## src/rtl/mpu_uart_emu.sv

```systemverilog
// MPU UART far-end emulator: parses FF AA addr valL valH commands from the rx byte
// stream and periodically streams 11-byte angle/temperature frames to the tx core.
module mpu_uart_emu #(
   parameter int unsigned FRAME_PERIOD = 1000000,
   parameter int unsigned CMD_TIMEOUT  = 50000,
   parameter logic [7:0]  CMD_HEAD0    = 8'hFF,
   parameter logic [7:0]  CMD_HEAD1    = 8'hAA,
   parameter logic [7:0]  FRM_HEAD     = 8'h55,
   parameter logic [7:0]  FRM_TYPE     = 8'h53
) (
   input  logic        clk,
   input  logic        rst,
   input  logic [7:0]  rx_data,
   input  logic        rx_vld,
   output logic [7:0]  tx_data,
   output logic        tx_vld,
   input  logic        tx_ready,
   input  logic [15:0] angle_x,
   input  logic [15:0] angle_y,
   input  logic [15:0] angle_z,
   input  logic [15:0] temp,
   input  logic        err_inj,
   output logic [7:0]  cfg_addr,
   output logic [15:0] cfg_value,
   output logic        cfg_vld,
   output logic        stream_on,
   output logic [15:0] frame_cnt,
   output logic [15:0] cmd_cnt
);

   typedef enum logic [2:0] {C_H0, C_H1, C_AD, C_VL, C_VH} cmd_state_t;
   typedef enum logic [2:0] {T_IDLE, T_SNAP, T_SEND, T_HOLD, T_WAIT} tx_state_t;

   cmd_state_t  cst_q, cst_d;
   logic [31:0] tmo_q, tmo_d;
   logic [7:0]  addr_q, addr_d;
   logic [7:0]  vall_q, vall_d;
   logic [7:0]  cfg_addr_q, cfg_addr_d;
   logic [15:0] cfg_value_q, cfg_value_d;
   logic        cfg_vld_q, cfg_vld_d;
   logic [15:0] cmd_cnt_q, cmd_cnt_d;
   logic        stream_on_q, stream_on_d;

   logic [31:0] per_q, per_d;
   logic        pending_q, pending_d;

   tx_state_t   tst_q, tst_d;
   logic [3:0]  idx_q, idx_d;
   logic [15:0] ax_q, ax_d, ay_q, ay_d, az_q, az_d, tp_q, tp_d;
   logic        err_q, err_d;
   logic [15:0] frame_cnt_q, frame_cnt_d;
   logic [7:0]  sum_c;
   logic [7:0]  frame_byte;

   always_comb begin
      cst_d       = cst_q;
      tmo_d       = tmo_q;
      addr_d      = addr_q;
      vall_d      = vall_q;
      cfg_addr_d  = cfg_addr_q;
      cfg_value_d = cfg_value_q;
      cfg_vld_d   = 1'b0;
      cmd_cnt_d   = cmd_cnt_q;
      stream_on_d = stream_on_q;
      if (rx_vld) begin
         tmo_d = '0;
         case (cst_q)
            C_H0: if (rx_data == CMD_HEAD0) cst_d = C_H1;
            C_H1: begin
               if (rx_data == CMD_HEAD1)      cst_d = C_AD;
               else if (rx_data != CMD_HEAD0) cst_d = C_H0;
            end
            C_AD: begin
               addr_d = rx_data;
               cst_d  = C_VL;
            end
            C_VL: begin
               vall_d = rx_data;
               cst_d  = C_VH;
            end
            C_VH: begin
               cfg_addr_d  = addr_q;
               cfg_value_d = {rx_data, vall_q};
               cfg_vld_d   = 1'b1;
               cmd_cnt_d   = cmd_cnt_q + 16'd1;
               if (addr_q == 8'h01) begin
                  if ({rx_data, vall_q} == 16'h0000)      stream_on_d = 1'b0;
                  else if ({rx_data, vall_q} == 16'h0001) stream_on_d = 1'b1;
               end
               cst_d = C_H0;
            end
            default: cst_d = C_H0;
         endcase
      end else if (cst_q != C_H0) begin
         // The CMD_TIMEOUT-th consecutive idle cycle abandons the partial command.
         if (tmo_q >= CMD_TIMEOUT - 1) begin
            cst_d = C_H0;
            tmo_d = '0;
         end else begin
            tmo_d = tmo_q + 32'd1;
         end
      end else begin
         tmo_d = '0;
      end
   end

   always_comb begin
      per_d     = per_q;
      pending_d = pending_q;
      if (!stream_on_q) begin
         per_d     = '0;
         pending_d = 1'b0;
      end else begin
         if (tst_q == T_SNAP) pending_d = 1'b0;
         if (per_q == FRAME_PERIOD - 1) begin
            per_d     = '0;
            pending_d = 1'b1;
         end else begin
            per_d = per_q + 32'd1;
         end
      end
   end

   always_comb begin
      sum_c = FRM_HEAD + FRM_TYPE + ax_q[7:0] + ax_q[15:8] + ay_q[7:0] + ay_q[15:8]
            + az_q[7:0] + az_q[15:8] + tp_q[7:0] + tp_q[15:8];
      case (idx_q)
         4'd0:    frame_byte = FRM_HEAD;
         4'd1:    frame_byte = FRM_TYPE;
         4'd2:    frame_byte = ax_q[7:0];
         4'd3:    frame_byte = ax_q[15:8];
         4'd4:    frame_byte = ay_q[7:0];
         4'd5:    frame_byte = ay_q[15:8];
         4'd6:    frame_byte = az_q[7:0];
         4'd7:    frame_byte = az_q[15:8];
         4'd8:    frame_byte = tp_q[7:0];
         4'd9:    frame_byte = tp_q[15:8];
         default: frame_byte = err_q ? ~sum_c : sum_c;
      endcase
   end

   always_comb begin
      tst_d       = tst_q;
      idx_d       = idx_q;
      ax_d        = ax_q;
      ay_d        = ay_q;
      az_d        = az_q;
      tp_d        = tp_q;
      err_d       = err_q;
      frame_cnt_d = frame_cnt_q;
      tx_vld      = 1'b0;
      tx_data     = '0;
      case (tst_q)
         T_IDLE: if (pending_q) tst_d = T_SNAP;
         T_SNAP: begin
            ax_d  = angle_x;
            ay_d  = angle_y;
            az_d  = angle_z;
            tp_d  = temp;
            err_d = err_inj;
            idx_d = '0;
            tst_d = T_SEND;
         end
         T_SEND: begin
            if (tx_ready) begin
               tx_vld  = 1'b1;
               tx_data = frame_byte;
               tst_d   = T_HOLD;
            end
         end
         // tx_ready lags tx_vld by a cycle, so it is not trusted right after a launch.
         T_HOLD: tst_d = T_WAIT;
         T_WAIT: begin
            if (tx_ready) begin
               if (idx_q == 4'd10) begin
                  tst_d       = T_IDLE;
                  frame_cnt_d = frame_cnt_q + 16'd1;
               end else begin
                  idx_d = idx_q + 4'd1;
                  tst_d = T_SEND;
               end
            end
         end
         default: tst_d = T_IDLE;
      endcase
   end

   always_ff @(posedge clk or negedge rst) begin
      if (!rst) begin
         cst_q       <= C_H0;
         tmo_q       <= '0;
         addr_q      <= '0;
         vall_q      <= '0;
         cfg_addr_q  <= '0;
         cfg_value_q <= '0;
         cfg_vld_q   <= 1'b0;
         cmd_cnt_q   <= '0;
         stream_on_q <= 1'b1;
         per_q       <= '0;
         pending_q   <= 1'b0;
         tst_q       <= T_IDLE;
         idx_q       <= '0;
         ax_q        <= '0;
         ay_q        <= '0;
         az_q        <= '0;
         tp_q        <= '0;
         err_q       <= 1'b0;
         frame_cnt_q <= '0;
      end else begin
         cst_q       <= cst_d;
         tmo_q       <= tmo_d;
         addr_q      <= addr_d;
         vall_q      <= vall_d;
         cfg_addr_q  <= cfg_addr_d;
         cfg_value_q <= cfg_value_d;
         cfg_vld_q   <= cfg_vld_d;
         cmd_cnt_q   <= cmd_cnt_d;
         stream_on_q <= stream_on_d;
         per_q       <= per_d;
         pending_q   <= pending_d;
         tst_q       <= tst_d;
         idx_q       <= idx_d;
         ax_q        <= ax_d;
         ay_q        <= ay_d;
         az_q        <= az_d;
         tp_q        <= tp_d;
         err_q       <= err_d;
         frame_cnt_q <= frame_cnt_d;
      end
   end

   assign cfg_addr  = cfg_addr_q;
   assign cfg_value = cfg_value_q;
   assign cfg_vld   = cfg_vld_q;
   assign stream_on = stream_on_q;
   assign frame_cnt = frame_cnt_q;
   assign cmd_cnt   = cmd_cnt_q;

endmodule

```

## config.mk

```make
export PLATFORM = asap7
export DESIGN_NAME = mpu_uart_emu
export DESIGN_NICKNAME = d
export VERILOG_FILES = /design/src/rtl/mpu_uart_emu.sv
export SDC_FILE = /design/constraint.sdc
export NUM_CORES = 1
export LEC_CHECK = 0
export ABC_AREA = 1
export CORE_UTILIZATION = 65
export CORNER = BC
export DETAILED_ROUTE_END_ITERATION = 16
export DONT_BUFFER_PORTS = 1
export HOLD_SLACK_MARGIN = 2.0
export PLACE_DENSITY = 0.92
export SYNTH_ARGS = -nofsm -noshare
export SYNTH_HDL_FRONTEND = slang
export SYNTH_SLANG_ARGS = --single-unit
```

## constraint.sdc

```tcl
# times in ps, capacitances in fF
create_clock -name clk -period 597 [get_ports clk]
set_input_delay 29.85 -clock clk [delete_from_list [all_inputs] [get_ports clk]]
set_output_delay 29.85 -clock clk [all_outputs]
set_load 1 [all_outputs]
```

After elaboration in Yosys (flattened, before gate mapping). Index checks and enable logic that the tools add are counted.

Add/subtract/negate cells: 13. Magnitude comparators: 1. Equality and inequality tests: 31. Multiplexer cells: 33. Bitwise logic cells: 1. Reductions and logical operators: 17.

Operators with widths (count): 32-bit 2-to-1 mux (5); 8-bit one-hot mux with 10 select lines (1); 32-bit by 1-bit adder with 32-bit output (second input constant) (2); 8-bit adder (7); 16-bit by 1-bit adder with 16-bit output (second input constant) (2); 32-bit by 20-bit == test with 1-bit output (second input constant) (1); 32-bit by 16-bit >= comparator with 1-bit output (second input constant) (1); 3-bit 2-to-1 mux (9); 8-bit 2-to-1 mux (3); 16-bit by 1-bit == test with 1-bit output (second input constant) (1); 4-bit by 3-bit == test with 1-bit output (second input constant) (4); 8-bit == test (second input constant) (2); 16-bit zero test (1); 3-bit one-hot mux with 5 select lines (1); 3-bit by 2-bit == test with 1-bit output (second input constant) (4); 4-bit == test (second input constant) (3); 3-bit one-hot mux with 4 select lines (1); 1-bit 2-to-1 mux (9); 3-bit AND reduction (3); 8-bit adder (first input constant) (1); 4-bit by 2-bit == test with 1-bit output (second input constant) (2); 8-bit by 1-bit == test with 1-bit output (second input constant) (1); 4-bit 2-to-1 mux (2); 2-bit != test (second input constant) (4); other kinds (17) (26).

Register bits: 214. Input bits: 77. Output and inout port bits: 67. Word-level logic and storage cells: 115.

Logic depth before layout (Yosys ltp). Gate-level depths: netlist of run 1.

Depth in word-level cells: 13. Mapped depth: 16. Depth with buffers taken out: 16.

Worst setup path before layout of run 1. Ideal clock, no wire load.

Kind: register to output. From: reg az_q[2]. To: out tx_data[6]. Data arrival time: 375.0 ps. Data required time: 567.2 ps. Setup slack: 192.2 ps. Cell stages (with the launch flop): 16. Buffers on the path: 0. Path through: DFFASRHQNx1 INVx1 FAx1 FAx1 FAx1 INVx1 FAx1 INVx1 AND3x1 FAx1 MAJx2 MAJx2 INVx1 AO21x1 AO21x1 AOI21x1.

Longest elaborated chain between the ends: 9.

Ends and longest elaborated chain: start, declared (RTL line 49) `logic [15:0] ax_q, ax_d, ay_q, ay_d, az_q, az_d, tp_q, tp_d;`; start signal, assigned (RTL line 225) `az_q <= az_d;`; 8-bit adder (*) (4 in series) (RTL line 126) `+ az_q[7:0] + az_q[15:8] + tp_q[7:0] + tp_q[15:8];`; 8-bit NOT (RTL line 138) `default: frame_byte = err_q ? ~sum_c : sum_c;`; 8-bit 2-to-1 mux (*) (RTL line 138); 8-bit one-hot mux with 10 select lines (*) (RTL line 127) `case (idx_q)`; 8-bit 2-to-1 mux (*) (RTL line 165) `if (tx_ready) begin`; 8-bit 2-to-1 mux (*) (RTL line 153) `case (tst_q)`; end, declared (RTL line 15) `output logic [7:0] tx_data,`.

Every way passes the cells marked *; elsewhere a longest branch is shown, timed or not.

Final worst setup path of run 1.
From: reg az_q[4]. To: out tx_data[7].

The elaborated chain is that of the path after synthesis.

==> out/results.ini, run 1 <==
[synthesis]
synth_seq_cells=198
syn_area_per_cell_sq_um=0.141
netlist.area_leader.share_pct=44.6
synthTopCellsByArea=DFFASRHQNx1 45%, NOR2x1 8.2%, AO21x1 7.3%
synth_top_cell_by_area=DFFASRHQNx1
synth_seq_area_share_pct=44.6
syn_area_sq_um=168
synth_warnings=1
syn_inst=1194
synth_cell_types=39

[pwr]
seq_power_share_pct=40.7
power_density_mw_per_mm2=5560
internal_power_mw=0.722
ir_drop_mv=3.69
power_leakage_nw=106
comb_power_share_pct=22.9
p_clk_share_pct=36.4
switchingPower_mw=0.426
power.total_mw=1.15
power_switching_share_pct=37.1

[routing]
route.vias.total=13122
drtPass1Iterations=4
final_antenna_net_count=0
wl_per_cell_microns=2.35
viasPerCell=7.30
wirelength_mm=4.22
drc=0
drtIter0Drc=351

[sta]
setup_viol=0
fin_crit_ps=521
hold_viol=0
timing.hold.ws_ps=0.0712
rsz0062_at_grt=false
maxSlewViolCount=36
fmax_mhz=1920
relSlewSlack_pct=-9.12
worstMarginPinSlew_ps=349
finalCritPeriodShare_pct=87.3
fin_tns_setup_ps=0
clock_skew_ps=6.52

[worst_setup_path]
slowest_delay_ps=61
cp.required_ps=567
cpMostUsedCell=FAx1
cp-start-kind=register
crit_arrival_ps=491
slowest_stage=FAx1
path_cells=INVx1, FAx1, FAx1, FAx1, INVx1, FAx1, NAND2x1, OA21x2, AO21x1, AO21x1, XOR2x2, AOI21x1
critPathKind=register to output pin
end_kind=output pin
critPathBufInv=2
cp_top_family=adder cells
worstPathMaxFanout=3

[floorplanning]
pin_count=144
start_util_pct=65.9
placementRows=59
core_area_sq_um=255
dieArea_sq_um=327
die_width_microns=18.1
die_h_microns=18.1

[placed_design]
port_buffers=0
gp_congestion=0.608
place_hpwl_mm=2.41

[run_status]
status=finished, violations left
violations=max-slew violations

[final_layout]
diodes=0
drive_above_1_share_pct=28.3
nNetsFinal=1782
syn2layout_area_growth_pct=22.6

[clock_network]
numCtsBuffers=17
clk_path_buf_depth=2
cts.sink_count=198
clock-root-buffer=BUFx4
clkTransAtPathRegs_ps=17
cts_tree=done
clk_latency_ps=67
htree_levels=4

[global_route]
grt_pass1_wl_mm=6.42
grt_max_degree=199
overflow=0
grt_pass1_vias=12404
grt_usage_pct=15.5

[job]
max-cap-violations=0

[worst_hold_path]
min_path_type=input port to async pin

-- power groups by stage --
| stage | Clock (mW) | Combinational, mW | Sequential [mW] |
|---|---|---|---|
| finish | 0.418 | 0.263 | 0.467 |
| global route | 0.429 | 0.275 | 0.470 |
| CTS | 0.411 | 0.252 | 0.466 |
| detailed placement | 0 | 0.197 | 0.474 |
| global placement | 0 | 0.194 | 0.473 |
| floorplan | 0 | 0.183 | 0.468 |
-- metrics by stage --
stage / cells / worst slack [ps] / area, sq um / util (%)
floorplan: 1391 / 192 / 177 / -
global placement: 1475 / 172 / 178 / 69.6
detailed placement: 1475 / 165 / 178 / 69.6
CTS: 1785 / 96.8 / 205 / 80.3
global route: 1798 / 64.6 / 206 / 80.8
finish: 1798 / 76.0 / 206 / 80.8
-- tightest hold or removal path, delay by kind of cell --
kind	cells	cell delay (ps)
buffers and inverters	4	56
-- timing repair --
item | 4_1_cts | 5_1_grt
hold buffers | 278 | 12
hold endpoints to repair | 298 | 73
setup buffers | 0 | 0
-- worst paths after layout --
path,depth (start not counted),endpoint,slack (ps),start
setup / recovery,12,tx_data[7],76,az_q[4]$_DFFE_PN0P_
hold reg to reg,1,per_q[16]$_DFF_PN0_,40,per_q[16]$_DFF_PN0_
hold / removal,4,per_q[0]$_DFF_PN0_,0.07,rst
min in group clk,4,tp_q[11]$_DFFE_PN0P_,3,temp[11]
setup reg to reg,14,cmd_cnt[11]$_DFFE_PN0P_,223,cst_q[2]$_DFFE_PN0P_
max in group asynchronous,5,stream_on$_DFFE_PN1P_,376,rst
-- layer usage --
metal	global-route usage, %	routed length, microns	up-vias	part of all wire (%)
M1	-	-	4471	-
M2	30.2	1060	6825	25
M3	34.4	2220	1503	52
M4	5.73	671	296	16
M5	5.18	248	17	5.9
M6	0.171	7	10	0.17
M7	0.573	17	-	0.40
-- cells in the final DEF (no fill, tap or decap), types with 9 or more instances in the layout --
master         n
BUFx2        289
INVx1        232
DFFASRHQNx1  198
TIEHIx1      198
NOR2x1       157
AO21x1       141
AND3x1        66
XOR2x2        60
NAND2x1       53
FAx1          38
AND2x2        31
AOI21x1       23
BUFx10        16
OR5x1         15
OAI21x1       14
OA21x2        12
OR4x1         12
NAND3x1       11
AOI22x1       10
AO32x1        10
AND4x1         9
-- kinds of logic (layout without fill, tap and decap cells) --
group	Yosys count	count (layout)	share of synthesized area, %
and+or+nand+nor	394	394	23.2
buffers and inverters	271	560	7.78
AOI/OAI and AO/OA	225	225	13.4
DFF	198	198	44.6
xor gates and xnor gates	65	65	6.19
adders and majority gates	40	40	4.76
other	1	198	0.0260
-- cell type report --
class / instances / area (sq um)
tap: 118 / 3.44
timing repair buffer: 292 / 21.8
inverter: 236 / 10.4
sequential: 198 / 75.1
multi-input combinational: 724 / 80.3
clock buffer: 17 / 3.37
fill: 927 / 49.1
tie: 198 / 8.66
clock inverter: 15 / 3.44
-- synthesized netlist by cell type, drive strengths merged --
cell and number:
NOR2 165, OA22 1, INV 236, XOR2 60, AND5 8, OA21 12
AND2 31, AO32 10, TIEHI 1, BUF 35, NOR3 10, AO221 2
AO21 141, OR5 15, AND3 67, OA211 8, OR4 12, NAND3 15
DFFASRHQN 198, OA221 2, XNOR2 5, AOI21 23, AO22 2, NAND2 58
FA 38, OAI21 14, OR2 3, MAJ 2, AOI22 10, AND4 10
-- registers in the layout, summed over array words and instances, names as in the netlist, 3 cells and up --
name and cells:
addr_q 8, ax_q 16, ay_q 16, az_q 16, cfg_addr 8, cfg_value 16, cmd_cnt 16, cst_q 3
frame_cnt 16, idx_q 4, per_q 32, tmo_q 16, tp_q 16, tst_q 3, vall_q 8
(Power assumes the default switching activity.)
==> inputs of run 2 (changes only) <==
RECOVER_POWER = 100   (was unset)
==> run 2 against run 1 <==
Compared with the run above:
- the flow finishes with violations (max-capacitance violations, max-slew violations)
- core utilization down 0.58 points
- worst hold slack better by 3.3 ps
- register-to-register slack lost 130 ps
- via count grew 0.18%
- sequential share of layout area up 0.26 points
- clock power barely moved
- global-route usage is the same
- die area did not move
- setup slack got worse by 0.23 ps
- critical path depth did not move
- largest power group unchanged
- highest routed layer unchanged
==> out/results.ini, run 2 (synthesis gave the netlist of run 1 again) <==
[floorplanning]
die_h_microns=18.1  ; unchanged
core_area_sq_um=255  ; unchanged
pin_count=144  ; unchanged
dieArea_sq_um=327  ; unchanged
die_width_microns=18.1  ; unchanged
start_util_pct=65.9  ; unchanged
placementRows=59  ; unchanged

[clock_network]
clk_path_buf_depth=2  ; unchanged
numCtsBuffers=17  ; unchanged
clk_latency_ps=66  ; about the same
clock-root-buffer=BUFx4
cts.sink_count=198  ; unchanged
clkTransAtPathRegs_ps=17  ; about the same
cts_tree=done
htree_levels=4  ; unchanged

[sta]
worstMarginPinSlew_ps=505  ; +156 ps
clock_skew_ps=6.40  ; -0.111 ps
fin_tns_setup_ps=0  ; unchanged
fmax_mhz=1920  ; about the same
finalCritPeriodShare_pct=87.3  ; about the same
hold_viol=0  ; unchanged
fin_crit_ps=521  ; +0.229 ps
maxSlewViolCount=252  ; +600%
relSlewSlack_pct=-57.7  ; -49 points
setup_viol=0  ; unchanged
rsz0062_at_grt=false

[routing]
route.m3.wl_mm=2.23  ; +0.72%
wirelength_mm=4.24  ; +0.28%
final_antenna_net_count=0  ; unchanged
drtPass1Iterations=4  ; unchanged
wl_m2_mm=1.06  ; unchanged
wl_per_cell_microns=2.36  ; +0.28%
routed-wl-m4_microns=670  ; -0.15%
viasPerCell=7.31  ; +0.18%
drtIter0Drc=425  ; +21%
route.vias.total=13146  ; +0.18%
drc=0  ; unchanged

[global_route]
overflow=0  ; unchanged
grt_pass1_vias=12404  ; unchanged
grt_pass1_wl_mm=6.42  ; unchanged
grt_max_degree=199  ; unchanged
grt_usage_pct=15.5  ; unchanged

[placed_design]
place_hpwl_mm=2.41  ; unchanged
gp_congestion=0.608  ; unchanged
dpl_cell_area_sq_um=178  ; unchanged
port_buffers=0  ; unchanged

[run_status]
status=finished, violations left
violations=max-capacitance violations, max-slew violations

[worst_setup_path]
cpMostUsedCell=FAx1
worstSetupStartpoint=az_q[4]$_DFFE_PN0P_
cp-start-kind=register
slowest_stage=FAx1
end_kind=output pin
reg2reg_from=tst_q[0]$_DFFE_PN0P_
worstPathMaxFanout=3  ; unchanged
slowest_delay_ps=62  ; about the same
critPathKind=register to output pin
crit_arrival_ps=491  ; about the same
critPathBufInv=2  ; unchanged
cp.required_ps=567  ; about the same
path_cells=INVx1, FAx1, FAx1, FAx1, INVx1, FAx1, NAND2x1, OA21x2, AO21x1, AO21x1, XOR2x2, AOI21x1
cp_top_family=adder cells

[final_layout]
diodes=0  ; unchanged
largest_reg_flops=32  ; unchanged
fillers=944  ; +1.8%
multiInputGateArea_sq_um=79.3  ; -1.2%
syn2layout_area_growth_pct=21.7
final_area_sq_um=205  ; -0.72%
drive_above_1_share_pct=27.4  ; -0.89 points
largest-register=per_q
final_cell_mix=292 x BUFx2, 235 x INVx1, 198 x DFFASRHQNx1, 198 x TIEHIx1, 159 x NOR2x1
final-seq-area_sq_um=75.1  ; unchanged
final_common_cell=BUFx2
nNetsFinal=1782  ; unchanged

[pwr]
ir_drop_mv=3.70  ; about the same
power_leakage_nw=105  ; -1.4%
power_density_mw_per_mm2=5600  ; +0.59%

[worst_hold_path]
min-delay-start=temp[11]
min_path_type=input port to register

[job]
max-cap-violations=3  ; +3

## run 2: timing repair
action,in CTS,in global routing
hold endpoints to repair,298,73
hold buffers,278,12
setup buffers,0,0
## run 2: worst min-delay path: cells and delay by family
kind	cells	cell delay (ps)
AOI/OAI and AO/OA	1	14
buffers and inverters	3	36
## run 2: path summary, 6_finish.rpt
path	endpoint	slack, ps	depth (start not counted)
worst max-delay path	tx_data[7]	76	12
worst min-delay path	tp_q[11]$_DFFE_PN0P_	3	4
worst max register to register	ay_q[15]$_DFFE_PN0P_	88	6
worst min register to register	per_q[16]$_DFF_PN0_	40	1
max in group asynchronous	stream_on$_DFFE_PN1P_	263	5
min in group asynchronous	per_q[3]$_DFF_PN0_	34	4
## run 2: layout make-up
type                            instances  area share, %
Tap cell                              118           1.68
Timing Repair Buffer                  292           10.4
Multi-Input combinational cell        724           38.7
Tie cell                              198           4.23
Sequential cell                       198           36.6
Clock inverter                         15           1.68
Inverter                              236           5.04
Clock buffer                           17           1.64
## run 2: routing by layer
metal  share of wire (%)  vias up  track usage [%]
M7                  0.40        -            0.573
M6                  0.19       10            0.171
M5                   5.8       16             5.18
M4                    16      279             5.73
M3                    53     1563             34.4
M2                    25     6804             30.2
M1                     -     4474                -
## run 2: report_power, final
part           total (mW)  switching (mW)  internal [mW]
clock               0.418           0.233          0.185
combinational       0.262           0.143          0.119
sequential          0.467          0.0483          0.419
total                1.15           0.424          0.723
## run 2: stage by stage
step	total power, mW	setup slack [ps]	utilization (%)	std cells	hold WS (ps)
2_1_floorplan	0.651	192	-	1391	4.06
3_3_place_gp	0.667	172	69.6	1475	24.7
3_5_place_dp	0.672	165	69.6	1475	23.6
4_1_cts	1.13	96.8	80.3	1785	2.19
5_1_grt	1.17	64.6	80.2	1798	2.03
6_report	1.15	75.8	80.2	1798	3.32
==> inputs of run 3 (changes only) <==
CORE_UTILIZATION = 69   (was 65)
PLACE_DENSITY = 0.95   (was 0.92)
==> run 3 against run 2 <==
Compared with the run above:
- worst hold slack improved by 0.33 ps
- setup slack got worse by 23 ps
- global-route usage rose by 2.6 points
- sequential cell count did not move
- routed wire length rose by 10%
- clock skew rose by 0.56 ps
- core utilization rose by 5.9 points
- design area rose by 0.62%
- the flow still finishes with violations (max-capacitance violations, max-slew violations)
- clock-buffer cell count did not move
- sequential share of layout area fell by 0.23 points
- cell count rose by 0.39%
- total power rose by 2.4%
==> out/results.ini, run 3 (synthesis gave the netlist of run 1 again) <==
[worst_setup_path]
slowest_stage=DFFASRHQNx1
critPathKind=register to output pin
cp-start-kind=register
crit_arrival_ps=514  ; +23 ps
slowest_delay_ps=62  ; about the same
cp.required_ps=567  ; about the same
end_kind=output pin
path_cells=FAx1, INVx1, FAx1, FAx1, INVx1, FAx1, INVx1, FAx1, MAJx2, MAJx2, INVx1, AO21x1, AO21x1, AOI21x1
worstPathMaxFanout=3  ; unchanged
cpMostUsedCell=FAx1

[clock_network]
post-cts-setup-buffers=0  ; unchanged
clkTransAtPathRegs_ps=25  ; +8 ps
clk_latency_ps=68  ; +2 ps
htree_levels=4  ; unchanged
cts_tree=done
cts.sink_count=198  ; unchanged
numCtsBuffers=17  ; unchanged
clock-root-buffer=BUFx4
hold_buffers=287  ; +3.2%
clk_path_buf_depth=2  ; unchanged

[routing]
route.vias.total=13704  ; +4.2%
viasPerCell=7.59  ; +3.8%
final_antenna_net_count=0  ; unchanged
wl_per_cell_microns=2.58  ; +9.7%
drtIter0Drc=435  ; +2.4%
drtPass1Iterations=4  ; unchanged
drc=0  ; unchanged
wirelength_mm=4.66  ; +10%

[worst_hold_path]
min_path_type=input port to register

[floorplanning]
pin_count=144  ; unchanged
core_area_sq_um=239  ; -6.3%
die_width_microns=17.6  ; -2.6%
dieArea_sq_um=310  ; -5.2%
placementRows=57  ; -3.4%
die_h_microns=17.6  ; -2.6%
start_util_pct=70.3  ; +4.4 points

[final_layout]
largest_reg_flops=32  ; unchanged
multiInputGateArea_sq_um=79.3  ; unchanged
utilization_pct=86.1  ; +5.9 points
drive_above_1_share_pct=27.9  ; +0.47 points
nNetsFinal=1793  ; +0.62%
diodes=0  ; unchanged
final_common_cell=BUFx2
largest-register=per_q
final_cell_mix=303 x BUFx2, 235 x INVx1, 198 x DFFASRHQNx1, 198 x TIEHIx1, 159 x NOR2x1
fillers=737  ; -22%
syn2layout_area_growth_pct=22.5
final-seq-area_sq_um=75.1  ; unchanged

[sta]
worst_slack_ps=52.7  ; -23.1 ps
clock_skew_ps=6.96  ; +0.558 ps
fin_tns_setup_ps=0  ; unchanged
worstMarginPinSlew_ps=704  ; +199 ps
hold_viol=0  ; unchanged
timing.hold.ws_ps=3.66  ; +0.335 ps
relSlewSlack_pct=-120  ; -62 points
fmax_mhz=1840  ; -4.2%
finalCritPeriodShare_pct=91.2  ; +3.9 points
fin_crit_ps=544  ; +23.1 ps
maxSlewViolCount=332  ; +32%
rsz0062_at_grt=false
setup_viol=0  ; unchanged

[global_route]
overflow=0  ; unchanged
grt_pass1_vias=12924  ; +4.2%
grt_pass1_wl_mm=6.94  ; +8.1%
grt_max_degree=199  ; unchanged
grt_usage_pct=18.2  ; +2.6 points

[pwr]
ir_drop_mv=3.35  ; -9.5%
power_leakage_nw=105  ; +0.63%
power_density_mw_per_mm2=5700  ; +1.8%

[job]
max-cap-violations=3  ; unchanged

[placed_design]
place_worst_setup_slack_ps=161  ; -4.23 ps
port_buffers=0  ; unchanged
place_hpwl_mm=2.44  ; +1.3%
gp_congestion=0.657  ; +8.1%

[run_status]
status=finished, violations left
violations=max-capacitance violations, max-slew violations

==> run 3: cell types whose count changed in the layout (fill, tap and decap cells not counted), sizes merged <==
cell	before	now
BUF	309	320
INV	243	241
CKINVDC	8	10
==> run 3: final cells by class <==
cell class | count | area share [%]
timing repair buffer | 303 | 10.7
clock inverter | 15 | 1.95
multi-input combinational | 724 | 38.5
tap | 114 | 1.61
tie | 198 | 4.20
sequential | 198 | 36.4
inverter | 236 | 5.01
clock buffer | 17 | 1.63
==> run 3: where the power goes <==
| group | switching [mW] | total (mW) | leakage (nW) | internal, mW |
|---|---|---|---|---|
| Combinational | 0.150 | 0.270 | 79.5 | 0.120 |
| Sequential | 0.0502 | 0.470 | 20.8 | 0.420 |
| Clock | 0.245 | 0.435 | 5.11 | 0.190 |
==> run 3: layer usage <==
metal / share of wire (%) / GRT usage [%] / vias to the layer above / wire length [microns]
M7: 0.24 / 0.389 / - / 11
M6: 0.043 / 0.0409 / 6 / 2
M5: 7.8 / 8.69 / 10 / 362
M4: 16 / 5.87 / 334 / 731
M3: 53 / 40.1 / 1780 / 2480
M2: 23 / 34.2 / 7079 / 1080
M1: - / - / 4495 / -
==> run 3: critical path: cells and delay by family, from the launching register on <==
kind	cells	cell delay (ps)
flops	1	62
compound gates	3	43
fa+ha+maj	7	276
buf+inv	4	60
==> run 3: worst paths after layout <==
path / cells past startpoint / from / endpoint / slack, ps
hold / removal: 4 / angle_x[1] / ax_q[1]$_DFFE_PN0P_ / 4
setup reg to reg: 6 / tst_q[0]$_DFFE_PN0P_ / ay_q[7]$_DFFE_PN0P_ / 75
hold reg to reg: 1 / per_q[16]$_DFF_PN0_ / per_q[16]$_DFF_PN0_ / 42
max in group asynchronous: 3 / rst / stream_on$_DFFE_PN1P_ / 272
setup / recovery: 14 / ay_q[11]$_DFFE_PN0P_ / tx_data[6] / 53
min in group asynchronous: 3 / rst / per_q[3]$_DFF_PN0_ / 118
==> run 3: stage by stage <==
step                      total power [mW]  cells  cell area (sq um)
after CTS                             1.14   1790                206
final                                 1.17   1805                206
after detailed placement             0.672   1471                178
after global routing                  1.19   1805                206
after floorplan                      0.651   1391                177
after global placement               0.667   1471                178
